--- src/rtl/scs8hd_and2b_exer.sv ---
// -----------------------------------------------------------------------------
// scs8hd_and2b_exer
//
// Driving and checking end of the and2b pin interface. Each run walks every
// {AN,B} combination in Gray order (00, 01, 11, 10) NUM_PASSES times. Each
// vector is held for SETTLE_CYC cycles and then for one SAMPLE cycle. At the
// edge that closes the SAMPLE cycle, the returned X is compared with ~AN & B.
// A run reports a one-cycle DONE pulse, a PASS flag, a saturating mismatch
// count and the first failing vector.
//
// Optional feature (macro SCS8HD_EXER_LFSR_EN): after the exhaustive passes,
// 16 extra vectors are drawn from a 4-bit LFSR (x^4+x^3+1). The LFSR is seeded
// with 4'b1001 at START. Its low two bits are driven as {AN,B}. The LFSR steps
// once per SAMPLE while those extra vectors are running.
//
// Ports:
//   CLK       in   clock, rising edge
//   RESETB    in   synchronous active-low reset
//   START     in   begin a run (only looked at in IDLE)
//   AN, B     out  pins driven into the cell under test
//   X         in   output pin of the cell under test
//   BUSY      out  run in progress
//   DONE      out  one-cycle end-of-run pulse
//   PASS      out  last run had zero mismatches (held until next START)
//   ERR_CNT   out  mismatch count, saturates at all-ones
//   FAIL_VEC  out  {AN,B} of the first mismatch
//
// Handshake: START is a level that is sampled only while IDLE. If START is
// held high, a new run starts on every IDLE cycle. DONE is a pulse that needs
// no acknowledgement.
// -----------------------------------------------------------------------------
module scs8hd_and2b_exer #(
    parameter int SETTLE_CYC = 2,
    parameter int NUM_PASSES = 4,
    parameter int ERR_W      = 8
) (
    input  logic             CLK,
    input  logic             RESETB,
    input  logic             START,
    output logic             AN,
    output logic             B,
    input  logic             X,
    output logic             BUSY,
    output logic             DONE,
    output logic             PASS,
    output logic [ERR_W-1:0] ERR_CNT,
    output logic [1:0]       FAIL_VEC
);

    localparam int NUM_EXH = 4 * NUM_PASSES;
`ifdef SCS8HD_EXER_LFSR_EN
    localparam int NUM_VEC = NUM_EXH + 16;
`else
    localparam int NUM_VEC = NUM_EXH;
`endif
    localparam logic [3:0] SETTLE_LOAD = 4'(SETTLE_CYC - 1);
    localparam logic [8:0] LAST_IDX    = 9'(NUM_VEC - 1);

    typedef enum logic [1:0] {
        IDLE   = 2'd0,
        SETTLE = 2'd1,
        SAMPLE = 2'd2,
        FIN    = 2'd3
    } state_t;

    state_t           state;
    state_t           state_next;
    logic [3:0]       settle_cnt;
    logic [8:0]       vec_idx;
    logic [8:0]       vec_idx_next;
    logic [1:0]       vec_next;
    logic             expected;
    logic             mismatch;
    logic             last_vec;
    logic             settle_done;
    logic             first_err;
    logic [ERR_W-1:0] err_next;

`ifdef SCS8HD_EXER_LFSR_EN
    localparam logic [8:0] FIRST_RAND_IDX = 9'(NUM_EXH);
    localparam logic [3:0] LFSR_SEED      = 4'b1001;
    logic [3:0] lfsr;
    logic [3:0] lfsr_next;
`endif

    always_comb begin
        state_next   = state;
        expected     = ~AN & B;
        // Case inequality so that an unknown X from the cell counts as a miss.
        mismatch     = (X !== expected);
        last_vec     = (vec_idx == LAST_IDX);
        settle_done  = (settle_cnt == 4'd0);
        first_err    = mismatch && (ERR_CNT == '0);
        err_next     = ERR_CNT;
        if (mismatch && (ERR_CNT != '1)) begin
            err_next = ERR_CNT + ERR_W'(1);
        end
        vec_idx_next = vec_idx + 9'd1;
        // Gray walk 00, 01, 11, 10. The low index bits wrap into the next pass.
        vec_next     = {vec_idx_next[1], vec_idx_next[1] ^ vec_idx_next[0]};
`ifdef SCS8HD_EXER_LFSR_EN
        lfsr_next = lfsr;
        // The LFSR only advances once the random vectors are being sampled.
        // This makes the first random vector always the seed's low bits.
        if (vec_idx >= FIRST_RAND_IDX) begin
            lfsr_next = {lfsr[2:0], lfsr[3] ^ lfsr[2]};
        end
        if (vec_idx_next >= FIRST_RAND_IDX) begin
            vec_next = lfsr_next[1:0];
        end
`endif
        case (state)
            IDLE:    if (START) state_next = SETTLE;
            SETTLE:  if (settle_done) state_next = SAMPLE;
            SAMPLE:  state_next = last_vec ? FIN : SETTLE;
            FIN:     state_next = IDLE;
            default: state_next = IDLE;
        endcase
    end

    always_ff @(posedge CLK) begin
        if (!RESETB) begin
            state      <= IDLE;
            AN         <= 1'b1;
            B          <= 1'b0;
            BUSY       <= 1'b0;
            DONE       <= 1'b0;
            PASS       <= 1'b0;
            ERR_CNT    <= '0;
            FAIL_VEC   <= 2'b00;
            settle_cnt <= 4'd0;
            vec_idx    <= 9'd0;
`ifdef SCS8HD_EXER_LFSR_EN
            lfsr       <= LFSR_SEED;
`endif
        end else begin
            state <= state_next;
            DONE  <= 1'b0;
            case (state)
                IDLE: begin
                    if (START) begin
                        AN         <= 1'b0;
                        B          <= 1'b0;
                        BUSY       <= 1'b1;
                        PASS       <= 1'b0;
                        ERR_CNT    <= '0;
                        FAIL_VEC   <= 2'b00;
                        settle_cnt <= SETTLE_LOAD;
                        vec_idx    <= 9'd0;
`ifdef SCS8HD_EXER_LFSR_EN
                        lfsr       <= LFSR_SEED;
`endif
                    end
                end
                SETTLE: begin
                    if (!settle_done) begin
                        settle_cnt <= settle_cnt - 4'd1;
                    end
                end
                SAMPLE: begin
                    ERR_CNT <= err_next;
                    if (first_err) begin
                        FAIL_VEC <= {AN, B};
                    end
                    if (last_vec) begin
                        AN   <= 1'b1;
                        B    <= 1'b0;
                        DONE <= 1'b1;
                        PASS <= (err_next == '0);
                    end else begin
                        AN         <= vec_next[1];
                        B          <= vec_next[0];
                        vec_idx    <= vec_idx_next;
                        settle_cnt <= SETTLE_LOAD;
`ifdef SCS8HD_EXER_LFSR_EN
                        lfsr       <= lfsr_next;
`endif
                    end
                end
                FIN: begin
                    BUSY <= 1'b0;
                end
                default: begin
                    BUSY <= 1'b0;
                end
            endcase
        end
    end

endmodule

--- config.mk ---
export PLATFORM = ihp-sg13g2
export DESIGN_NAME = scs8hd_and2b_exer
export DESIGN_NICKNAME = d
export VERILOG_FILES = /design/src/rtl/scs8hd_and2b_exer.sv
export SDC_FILE = /design/constraint.sdc
export NUM_CORES = 1
export LEC_CHECK = 0
export BUFFER_PORTS_ARGS = -buffer_cell sg13g2_buf_2
export CAP_MARGIN = 15
export CORE_MARGIN = 20
export CORE_UTILIZATION = 45
export CTS_BUF_LIST = sg13g2_buf_4 sg13g2_buf_8
export CTS_CLUSTER_SIZE = 6
export DETAILED_ROUTE_END_ITERATION = 8
export HOLD_SLACK_MARGIN = 0.02
export MAX_ROUTING_LAYER = Metal4
export PLACE_DENSITY = 0.79
export SLEW_MARGIN = 30
export SYNTH_ARGS = -nofsm -noshare
export SYNTH_HDL_FRONTEND = slang
export SYNTH_SLANG_ARGS = --single-unit
--- constraint.sdc ---
create_clock -name CLK -period 1 [get_ports CLK]
set_input_delay 0.15 -clock CLK [delete_from_list [all_inputs] [get_ports CLK]]
set_output_delay 0.15 -clock CLK [all_outputs]
set_load 0.01 [all_outputs]
=== After elaboration in Yosys (flattened, before gate mapping) ===
Cells that the tools add are included.

* Add/subtract/negate cells: 3
* Equal/unequal tests: 12
* Muxes and demuxes: 27
* Bitwise logic cells: 3
* Reduce and logical (&&, ||, !) cells: 17

{| class="wikitable"
|+ Operators with widths
! cell !! number
|-
| 9-bit 2-to-1 mux || 2
|-
| 9-bit case mux with 2 select lines || 1
|-
| 8-bit zero test || 2
|-
| 8-bit 2-to-1 mux || 2
|-
| 8-bit case mux with 2 select lines || 1
|-
| 4-bit 2-to-1 mux || 3
|-
| 2-bit inequality test, second input constant || 6
|-
| 4-bit case mux with 3 select lines || 1
|-
| 2-bit 2-to-1 mux || 5
|-
| 9-bit by 1-bit adder with 9-bit output, second input constant || 1
|-
| 9-bit by 4-bit == test with 1-bit output, second input constant || 1
|-
| 3-bit AND reduction || 3
|-
| 8-bit by 1-bit adder with 8-bit output, second input constant || 1
|-
| 8-bit inequality test, second input constant || 1
|-
| 1-bit case mux with 2 select lines || 4
|-
| 2-bit case mux with 4 select lines || 1
|-
| 2-bit AND reduction || 4
|-
| 1-bit 2-to-1 mux || 6
|-
| 2-bit == test, second input constant || 2
|-
| 4-bit zero test || 1
|-
| 2-bit case mux with 2 select lines || 1
|-
| 4-bit AND reduction || 1
|-
| 2-bit nonzero test || 2
|-
| 4-bit by 1-bit subtractor with 4-bit output, second input constant || 1
|-
| 8 further kinds || 9
|}

* Register bits after elaboration: 30
* Output and inout bits: 15
* Logic and storage cells: 72

=== Logic depth before layout (Yosys ltp) ===
Gate-level depths: netlist of the first run.

* Word-level depth: 8
* Depth in mapped cells: 6
* Mapped depth without buffers: 5

=== Worst setup path after synthesis of the first run ===
OpenSTA, ideal clock, no wires.

* Path type: register -> register
* Start point: register B
* End point: register ERR_CNT[2]
* Arrival time: 902 ps
* Data required time: 881 ps
* Slack: -21 ps
* Stages on the path, launching flop included: 6
* Buffers on the path: 0
* Period minus slack after synthesis: 1021 ps
* Path through: dfrbpq_1 > nor2b_2 > xor2_1 > nand3_1 > or4_1 > nand3_1

* Longest elaborated chain between the ends: 5

{| class="wikitable"
|+ Ends and longest elaborated chain
! item !! RTL line !! source
|-
| from (decl) || 41 || <nowiki>output logic B,</nowiki>
|-
| from (signal assigned) || 172 || <nowiki>B <= vec_next[0];</nowiki>
|-
| 1-bit AND || 88 || <nowiki>expected = ~AN & B;</nowiki>
|-
| 1-bit case inequality test || 90 || <nowiki>mismatch = (X !== expected);</nowiki>
|-
| 1-bit logical AND || 95 || <nowiki>if (mismatch && (ERR_CNT != '1)) begin</nowiki>
|-
| 8-bit 2-to-1 mux || 95 ||
|-
| 8-bit case mux with 2 select lines || 139 || <nowiki>case (state)</nowiki>
|-
| to (signal assigned) || 161 || <nowiki>ERR_CNT <= err_next;</nowiki>
|-
| to (decl) || 46 || <nowiki>output logic [ERR_W-1:0] ERR_CNT,</nowiki>
|}

No other way between the ends.
A chain may end at the register's enable or synchronous reset.

=== Final worst setup path of the first run ===
* Start point: register ERR_CNT[2]
* End point: register ERR_CNT[1]

* Longest elaborated chain between the ends: 4

{| class="wikitable"
|+ Ends and longest elaborated chain
! item !! RTL line
|-
| 8-bit inequality test || 95
|-
| 1-bit logical AND || 95
|-
| 8-bit 2-to-1 mux || 95
|-
| 8-bit case mux with 2 select lines || 139
|}

No other way between the ends.

==> flow_metrics.tcl, run 1 <==
set metrics [dict create \
    fmax_ghz 0.970 \
    worst_pin_slew_ps 192 \
    setup_violations 9 \
    layout_worst_path_cycle_share_pct 103 \
    yosysTopAreaCellShare_pct 51.9 \
    slew_headroom_pct 92.4 \
    drive_gt1_share_pct 23.7 \
    totalWireLength_mm 5.78 \
    setup.worst_path.end_class "flop" \
    clkTransAtPathRegs_ps 40 \
    synth_area_leaders "dfrbpq_1 52%, a21oi_1 6.1%, nand2_1 5.4%, nor2_1 3.8%, o21ai_1 3.5%" \
    drv_cap 0 \
    syn_inst 174 \
    synth_area_um2 2830 \
    avgSynthCellArea_um2 16.3 \
    antenna_found_initial 0 \
    final_cell_area_um2 3880 \
    cp_max_fo 3 \
    outcome "finished with violations" \
    h-tree-depth 3 \
    dpl_cell_area_um2 3510 \
    fp.dieArea_um2 14200 \
    fp.dieH_um 119 \
    fin_skew_ps 6.44 \
    clock_latency_ps 220 \
    critical-path-top-cell-by-count "nand3_1" \
    synth_cell_types 29 \
    synth_compound_area_share_pct 12.9 \
    yosys.cell_count.top_type "dfrbpq_1" \
    cts.path.max_buffers 2 \
    drv_fanout 0 \
    hold_violations 0 \
    drv_slew 0 \
    synth.yosys.seq_area_share_pct 51.9 \
    routabilityCongestion 0.607 \
    rsz0062_at_grt "yes" \
    required_ps 1080 \
    start_util_pct 47.6 \
    path_cells "and4_1 > nand3_1 > nand3_1 > buf_1 > a21oi_1 > o21ai_1" \
    cp.arrival_ps 1110 \
    core_area_um2 5950 \
    final_nets 290 \
    wl_per_cell_um 19.9 \
    ys.flop_type "dfrbpq_1" \
    wl_metal3_mm 2.28 \
    hold_buffers 0 \
    fp.dieW_um 119 \
    synthMuxAreaShare_pct 0.641 \
    io_buffers 18 \
    area_delta_synth_final_pct 37.2 \
    dp_hpwl_mm 4.21 \
    worst_path_largest_cell_delay_ps 210 \
    yosys.area_share.simple_pct 28.3 \
    row_count 20 \
    synthTopCellsByCount "30 x dfrbpq_1, 21 x nand2_1, 19 x a21oi_1" \
    grt_pass1_wl_mm 8.88 \
    ys_warn_count 1 \
    min_path_type "in2reg" \
    setup_ws_ps -31.4 \
    via_per_inst 5.27 \
    via_count 1533 \
    crit_slowest_cell "and4_1" \
    multiInputGateArea_um2 1380 \
    utilization_pct 65.3 \
    cts_made_buffers 9 \
    grt_overflow_total 0 \
    ant_nets 0 \
    num_io_pins 19 \
    violations "negative setup slack" \
    drt-metal2-wl_mm 3.29 \
    fin_total_pwr_mw 2.52 \
    synth-xor-area-share_pct 3.59 \
    drtPass1Iterations 4 \
    n_antenna_cell 0 \
    synth_top_cell_by_area "dfrbpq_1" \
    grtUsageTotal_pct 8.06 \
    nFillCells 316 \
    min_period_ps 1030 \
    p_leak_nw 146 \
    crit_path_start_kind "flop" \
    cts_tree "built" \
    ir_drop_uv 5400 \
    cts-root-buf "buf_4" \
    clock-sinks 30 \
    regArea_um2 1480 \
    grt_pass1_vias 1512 \
    synth_comb_area_leader "simple AND/OR/NAND/NOR gates" \
    path_class "reg2reg" \
    metal4_length_um 215 \
    first_iter_violations 68 \
    grt_max_degree 9 \
    tap_cells 0 \
    ys_ff_latch 30 \
    drc 0 \
    cellPowerDensity_nw_per_um2 648 \
]
-- path summary, 6_finish.rpt --
check / from / to / slack (ps) / cells past startpoint
max: ERR_CNT[2] / ERR_CNT[1] / -30 / 6
min: RESETB / ERR_CNT[5] / 130 / 3
max reg2reg: ERR_CNT[2] / ERR_CNT[1] / -30 / 6
min reg2reg: FAIL_VEC[0] / FAIL_VEC[0] / 300 / 2
-- cells by family after synthesis --
group / count (synthesis)
XOR/XNOR: 7
other: 1
buffers and inverters: 10
flip-flops: 30
AO/OA/AOI/OAI: 37
AND/OR/NAND/NOR: 88
multiplexers: 1
-- flip-flops by register name (all words and copies together) (netlist names) --
register    flops
vec_idx         9
ERR_CNT         8
settle_cnt      4
FAIL_VEC        2
state           2
AN              1
B               1
BUSY            1
DONE            1
PASS            1
-- final cells by class --
class,count,area share (%)
multi-input cells,133,35.5
inverters,7,1.03
flip-flops and latches,30,38.0
clock inverters,7,0.981
tie cells,30,5.60
repair buffers,75,15.5
clock buffers,9,3.36
-- cells in the final DEF, fill, tap and decap left out, drive strengths merged, types with 5 or more instances in the layout --
cell type  count
dfrbpq        30
nand2         21
nor2          17
nand3          9
nor3           6
a21oi         19
tiehi         30
o21ai         11
xor2           6
inv           14
nor4           5
nor2b          8
nand4          5
and2           8
buf           84
-- worst max-delay path: cells and delay by family (launching register included) --
| family | cells | cell delay (ps) |
|---|---|---|
| simple gates | 3 | 400 |
| flops | 1 | 200 |
| compound gates | 2 | 190 |
| buf+inv | 1 | 100 |
-- through the flow --
| step | hold slack [ps] | setup slack (ps) | cells | setup TNS [ps] |
|---|---|---|---|---|
| 6_report | 128 | -31.4 | 291 | -154 |
| 5_1_grt | 115 | -101 | 291 | -1190 |
| 4_1_cts | 117 | -8.82 | 287 | -15.3 |
| 3_5_place_dp | 280 | -60.8 | 263 | -303 |
| 3_3_place_gp | 278 | -11.7 | 263 | -11.7 |
| 2_1_floorplan | 253 | -14.9 | 203 | -14.9 |
-- routing by layer --
metal   up-vias  part of all wire, %  track usage [%]
Metal1      830                    -                -
Metal4        0                  3.7                0
Metal2      671                   57             15.5
Metal3       32                   39             8.53
Metal5        -                    0                -
-- power by group --
part	internal [mW]	switching, mW	total [mW]
sequential	1.65	0.0145	1.67
combinational	0.0700	0.115	0.185
clock	0.350	0.317	0.667
-- repair_timing --
action / CTS / global route
resized for setup: 11 / 19
endpoints found under the setup margin: 16 / 24
setup buffers: 8 / 5
pin swaps: 4 / 12
(Power assumes the default switching activity.)
==> inputs of run 2 (changes only) <==
--- a/config.mk
+++ b/config.mk
@@ -7,6 +7,7 @@
 export LEC_CHECK = 0
 export BUFFER_PORTS_ARGS = -buffer_cell sg13g2_buf_2
 export CAP_MARGIN = 15
+export CORE_ASPECT_RATIO = 0.9
 export CORE_MARGIN = 20
 export CORE_UTILIZATION = 45
 export CTS_BUF_LIST = sg13g2_buf_4 sg13g2_buf_8
@@ -15,6 +16,7 @@
 export HOLD_SLACK_MARGIN = 0.02
 export MAX_ROUTING_LAYER = Metal4
 export PLACE_DENSITY = 0.79
+export SKIP_CTS_REPAIR_TIMING = 1
 export SLEW_MARGIN = 30
 export SYNTH_ARGS = -nofsm -noshare
 export SYNTH_HDL_FRONTEND = slang
==> run 2 against run 1 <==
The flow still finishes with violations (negative setup slack); via count rose by 0.39%; total power down 0.16%; count of clock-buffer cells in the layout is the same; flip-flop and latch count stayed put; critical path depth rose by 1; global-route usage down 0.25 points; sequential share of layout area grew 0.25 points; hold slack worse by 2.7 ps; cell count decreased by 1.0%; critical path type unchanged; critical endpoint is now ERR_CNT[0]; largest cell class unchanged.
==> flow_metrics.tcl, run 2 (same netlist as run 1, synthesis figures left out) <==
set metrics [dict create \
    outcome "finished with violations" \
    violations "negative setup slack" \
    slew_headroom_pct 93.0 \
    num_io_pins 19 \
    top_register "vec_idx" \
    via_count 1539 \
    regArea_um2 1480 \
    path_cells "and4_1 > nand3_1 > nand3_1 > buf_4 > buf_8 > a21oi_2 > nor3_2" \
    min_path_type "in2reg" \
    r2r_slack_ps -30 \
    worst_path_largest_cell_delay_ps 200 \
    drv_fanout 0 \
    ant_nets 0 \
    final_cell_mix "42 x buf_1, 30 x tiehi, 27 x buf_2" \
    setup_violations 3 \
    setup_ws_ps -30.5 \
    layout_worst_path_cycle_share_pct 103 \
    min-delay-start "RESETB" \
    final_cell_area_um2 3870 \
    min_to "ERR_CNT[5]" \
    tap_cells 0 \
    grt_overflow_total 0 \
    final_nets 287 \
    routabilityCongestion 0.616 \
    crit_family "simple AND/OR/NAND/NOR gates" \
    dp_hpwl_mm 4.21 \
    cts-root-buf "buf_4" \
    setup_tns_ps -36.7 \
    antenna_found_initial 0 \
    drv_slew 0 \
    totalWireLength_mm 5.59 \
    reg2reg_to "ERR_CNT[0]" \
    clkTransAtPathRegs_ps 40 \
    crit_slowest_cell "dfrbpq_2" \
    drv_cap 0 \
    area_delta_synth_final_pct 36.9 \
    p_leak_nw 151 \
    fp.dieH_um 115 \
    cellPowerDensity_nw_per_um2 649 \
    grt_max_degree 9 \
    fin_skew_ps 6.07 \
    grt_pass1_vias 1506 \
    core_area_um2 5960 \
    cts.path.max_buffers 2 \
    fmax_ghz 0.970 \
    n_antenna_cell 0 \
    wl_per_cell_um 19.4 \
    critical-path-top-cell-by-count "nand3_1" \
    crit_path_start_kind "flop" \
    ir_drop_uv 8780 \
    place_ws_ps -26.6 \
    start_util_pct 47.5 \
    multiInputGateArea_um2 1360 \
    largest_reg_flops 9 \
    worst_pin_slew_ps 175 \
    ff2ff_path_depth 7 \
    dpl_cell_area_um2 3530 \
    fp.dieW_um 124 \
    fp.dieArea_um2 14200 \
    row_count 19 \
    cts_tree "built" \
    via_per_inst 5.34 \
    grt_pass1_wl_mm 8.97 \
    hold_violations 0 \
    clock-sinks 30 \
    r2r-start "ERR_CNT[2]" \
    cp.arrival_ps 1130 \
    cp_max_fo 5 \
    io_buffers 18 \
    min_period_ps 1030 \
    nFillCells 308 \
    hold_path_depth 3 \
    required_ps 1100 \
    clock_latency_ps 220 \
    drive_gt1_share_pct 22.6 \
    rsz0062_at_grt "yes" \
    cts_made_buffers 9 \
    drc 0 \
    grtUsageTotal_pct 7.81 \
    critPathBufInv 2 \
    h-tree-depth 3 \
    path_class "reg2reg" \
    final_common_cell "buf_1" \
    first_iter_violations 151 \
    hold_ws_ps 125 \
    setup.worst_path.end_class "flop" \
    reg_top3 "vec_idx x9, ERR_CNT x8, settle_cnt x4" \
    drtPass1Iterations 4 \
]
[run 2: cell types whose count changed in the layout (fill, tap and decap cells not counted), sizes merged]
cell / previous run / this run
buf: 84 / 81
[run 2: per-layer routing]
layer / track usage, % / vias to the layer above / wire [um]
Metal5: - / - / 0
Metal4: 0 / 0 / 175
Metal3: 8.60 / 29 / 2390
Metal2: 14.6 / 680 / 3020
Metal1: - / 830 / -
[run 2: tightest hold or removal path, cell delays in order]
cell and delay (ps):
buf_2 80, o21ai_1 50, a21oi_1 30
[run 2: stage by stage]
step / util (%) / std cells / power [mW]
after floorplan: - / 203 / 1.77
after global placement: 59.1 / 264 / 1.84
after detailed placement: 59.1 / 264 / 1.85
after CTS: 61.9 / 280 / 2.52
after global routing: 65.0 / 288 / 2.62
final: 65.0 / 288 / 2.51
[run 2: how the worst max path moves through the flow]
| stage | start | end | slack (ps) | cells past startpoint |
|---|---|---|---|---|
| global route | ERR_CNT[1] | ERR_CNT[0] | -80 | 7 |
| finish | ERR_CNT[2] | ERR_CNT[0] | -30 | 7 |
| floorplan | B | ERR_CNT[2] | -10 | 5 |
| global placement | vec_idx[1] | PASS | -20 | 6 |
| detailed placement | vec_idx[1] | vec_idx[4] | -30 | 7 |
| CTS | vec_idx[0] | PASS | -40 | 6 |
[run 2: power breakdown]
| group | total [mW] | internal (mW) | switching, mW |
|---|---|---|---|
| sequential | 1.67 | 1.65 | 0.0148 |
| combinational | 0.182 | 0.0712 | 0.111 |
| clock | 0.664 | 0.350 | 0.314 |
[run 2: layout make-up]
cell class                      instances  area share, %
Clock buffer                            9           3.37
Clock inverter                          7          0.984
Inverter                                7          0.984
Multi-Input combinational cell        133           35.2
Sequential cell                        30           38.3
Tie cell                               30           5.62
Timing Repair Buffer                   72           15.6
==> inputs of run 3 (changes only) <==
--- a/config.mk
+++ b/config.mk
@@ -15,7 +15,7 @@
 export DETAILED_ROUTE_END_ITERATION = 8
 export HOLD_SLACK_MARGIN = 0.02
 export MAX_ROUTING_LAYER = Metal4
-export PLACE_DENSITY = 0.79
+export PLACE_DENSITY = 0.76
 export SKIP_CTS_REPAIR_TIMING = 1
 export SLEW_MARGIN = 30
 export SYNTH_ARGS = -nofsm -noshare
==> constraint.sdc (replaced) <==
create_clock -name CLK -period 1.3 [get_ports CLK]
set_input_delay 0.195 -clock CLK [delete_from_list [all_inputs] [get_ports CLK]]
set_output_delay 0.195 -clock CLK [all_outputs]
set_load 0.01 [all_outputs]
==> run 3 against run 2 <==
The run now ends clean; non-clock buffer count down 46; routed wire length decreased by 11%; sequential share of layout area increased by 5.3 points; die area did not move; clock skew is essentially flat; hold slack gained 43 ps; via count decreased by 12%; count of clock-buffer cells in the layout unchanged; core utilization decreased by 8.3 points; first-iteration DRC count shrank 34%; largest cell class unchanged; largest power group unchanged.
==> flow_metrics.tcl, run 3 (same netlist as run 1, synthesis figures left out) <==
set metrics [dict create \
    grt_overflow_total 0 \
    hold_path_depth 3 \
    grt_pass1_wl_mm 8.34 \
    largest_reg_flops 9 \
    path_class "reg2reg" \
    fp.dieW_um 124 \
    metal4_length_um 106 \
    cts_tree "built" \
    p_leak_nw 173 \
    start_util_pct 47.5 \
    cts-root-buf "buf_4" \
    n_antenna_cell 0 \
    min_to "ERR_CNT[5]" \
    dpl_cell_area_um2 3240 \
    totalWireLength_mm 5.00 \
    cts_made_buffers 9 \
    dp_hpwl_mm 3.88 \
    r2r-start "B" \
    drt-metal2-wl_mm 2.83 \
    required_ps 1400 \
    io_buffers 18 \
    ant_nets 0 \
    via_count 1353 \
    drc 0 \
    fin_skew_ps 6.03 \
    row_count 19 \
    routabilityCongestion 0.628 \
    core_area_um2 5960 \
    clkTransAtPathRegs_ps 40 \
    fp.dieArea_um2 14200 \
    fp.dieH_um 115 \
    hold_ws_ps 169 \
    min_period_ps 1140 \
    cts.path.max_buffers 2 \
    fin_cells 237 \
    top_register "vec_idx" \
    setup_tns_ps 0 \
    grt_max_degree 9 \
    hold_violations 0 \
    min-delay-start "RESETB" \
    clock_latency_ps 220 \
    clock-sinks 30 \
    layout_worst_path_cycle_share_pct 88.0 \
    r2r_slack_ps 160 \
    rsz0062_at_grt "no" \
    drv_slew 0 \
    wl_per_cell_um 21.1 \
    cellPowerDensity_nw_per_um2 553 \
    min_path_type "in2reg" \
    drv_cap 0 \
    outcome "complete, no violations" \
    fmax_ghz 0.874 \
    grtUsageTotal_pct 7.23 \
    drv_fanout 0 \
    final_cell_mix "30 x dfrbpq_1, 30 x tiehi, 21 x nand2_1" \
    reg2reg_to "ERR_CNT[2]" \
    num_io_pins 19 \
    crit_path_start_kind "flop" \
    first_iter_violations 99 \
    ff2ff_path_depth 5 \
    via_per_inst 5.71 \
    setup_ws_ps 156 \
    setup.worst_path.end_class "flop" \
    drive_gt1_share_pct 13.9 \
    nFillCells 341 \
    grt_pass1_vias 1395 \
    ir_drop_uv 3710 \
    setup_violations 0 \
    post-place-cells 226 \
    final_cell_area_um2 3380 \
    wl_metal3_mm 2.06 \
    slew_headroom_pct 89.1 \
    final_nets 241 \
    cp_max_fo 6 \
    reg_top3 "vec_idx x9, ERR_CNT x8, settle_cnt x4" \
    area_delta_synth_final_pct 19.3 \
    tap_cells 0 \
    antenna_found_initial 0 \
    drtPass1Iterations 4 \
    place_ws_ps 187 \
    h-tree-depth 3 \
    worst_pin_slew_ps 274 \
    cp.arrival_ps 1250 \
]
==> run 3: worst max path at each step <==
stage / to / depth (start not counted) / slack (ps) / start
2_1_floorplan: ERR_CNT[2] / 5 / 280 / B
3_3_place_gp: ERR_CNT[6] / 5 / 210 / ERR_CNT[1]
4_1_cts: ERR_CNT[6] / 5 / 160 / B
6_report: ERR_CNT[2] / 5 / 160 / B
5_1_grt: ERR_CNT[6] / 5 / 50 / ERR_CNT[1]
3_5_place_dp: ERR_CNT[6] / 5 / 190 / ERR_CNT[1]
==> run 3: power by group <==
group	switching, mW	total, mW	internal, mW
Combinational	0.0689	0.105	0.0360
Sequential	0.0154	1.28	1.27
Clock	0.220	0.478	0.257
Total	0.305	1.87	1.56
==> run 3: critical path, cell delays in order, from the launching register on <==
cell      delay, ps
dfrbpq_1        230
nor2b_2         160
xor2_1          160
nand3_1         220
or4_1           210
nand3_1          50
==> run 3: layout make-up <==
type	instances	area, um^2	area share, %
clock inverter	2	10.9	0.322
tie	30	218	6.45
multi-input combinational	133	1290	38.1
clock buffer	9	131	3.87
inverter	7	38.1	1.13
sequential	30	1470	43.5
timing repair buffer	26	223	6.61
==> run 3: per-layer routing <==
layer   share of wire [%]  GRT usage (%)
Metal2                 57           13.7
Metal3                 41           7.79
Metal4                2.1              0
Metal5                  0              -
==> run 3: metrics by stage <==
stage	utilization (%)	power [mW]
final	56.6	1.87
after global routing	56.6	1.93
after CTS	56.6	1.88
after detailed placement	54.2	1.40
after global placement	54.2	1.40
after floorplan	-	1.36
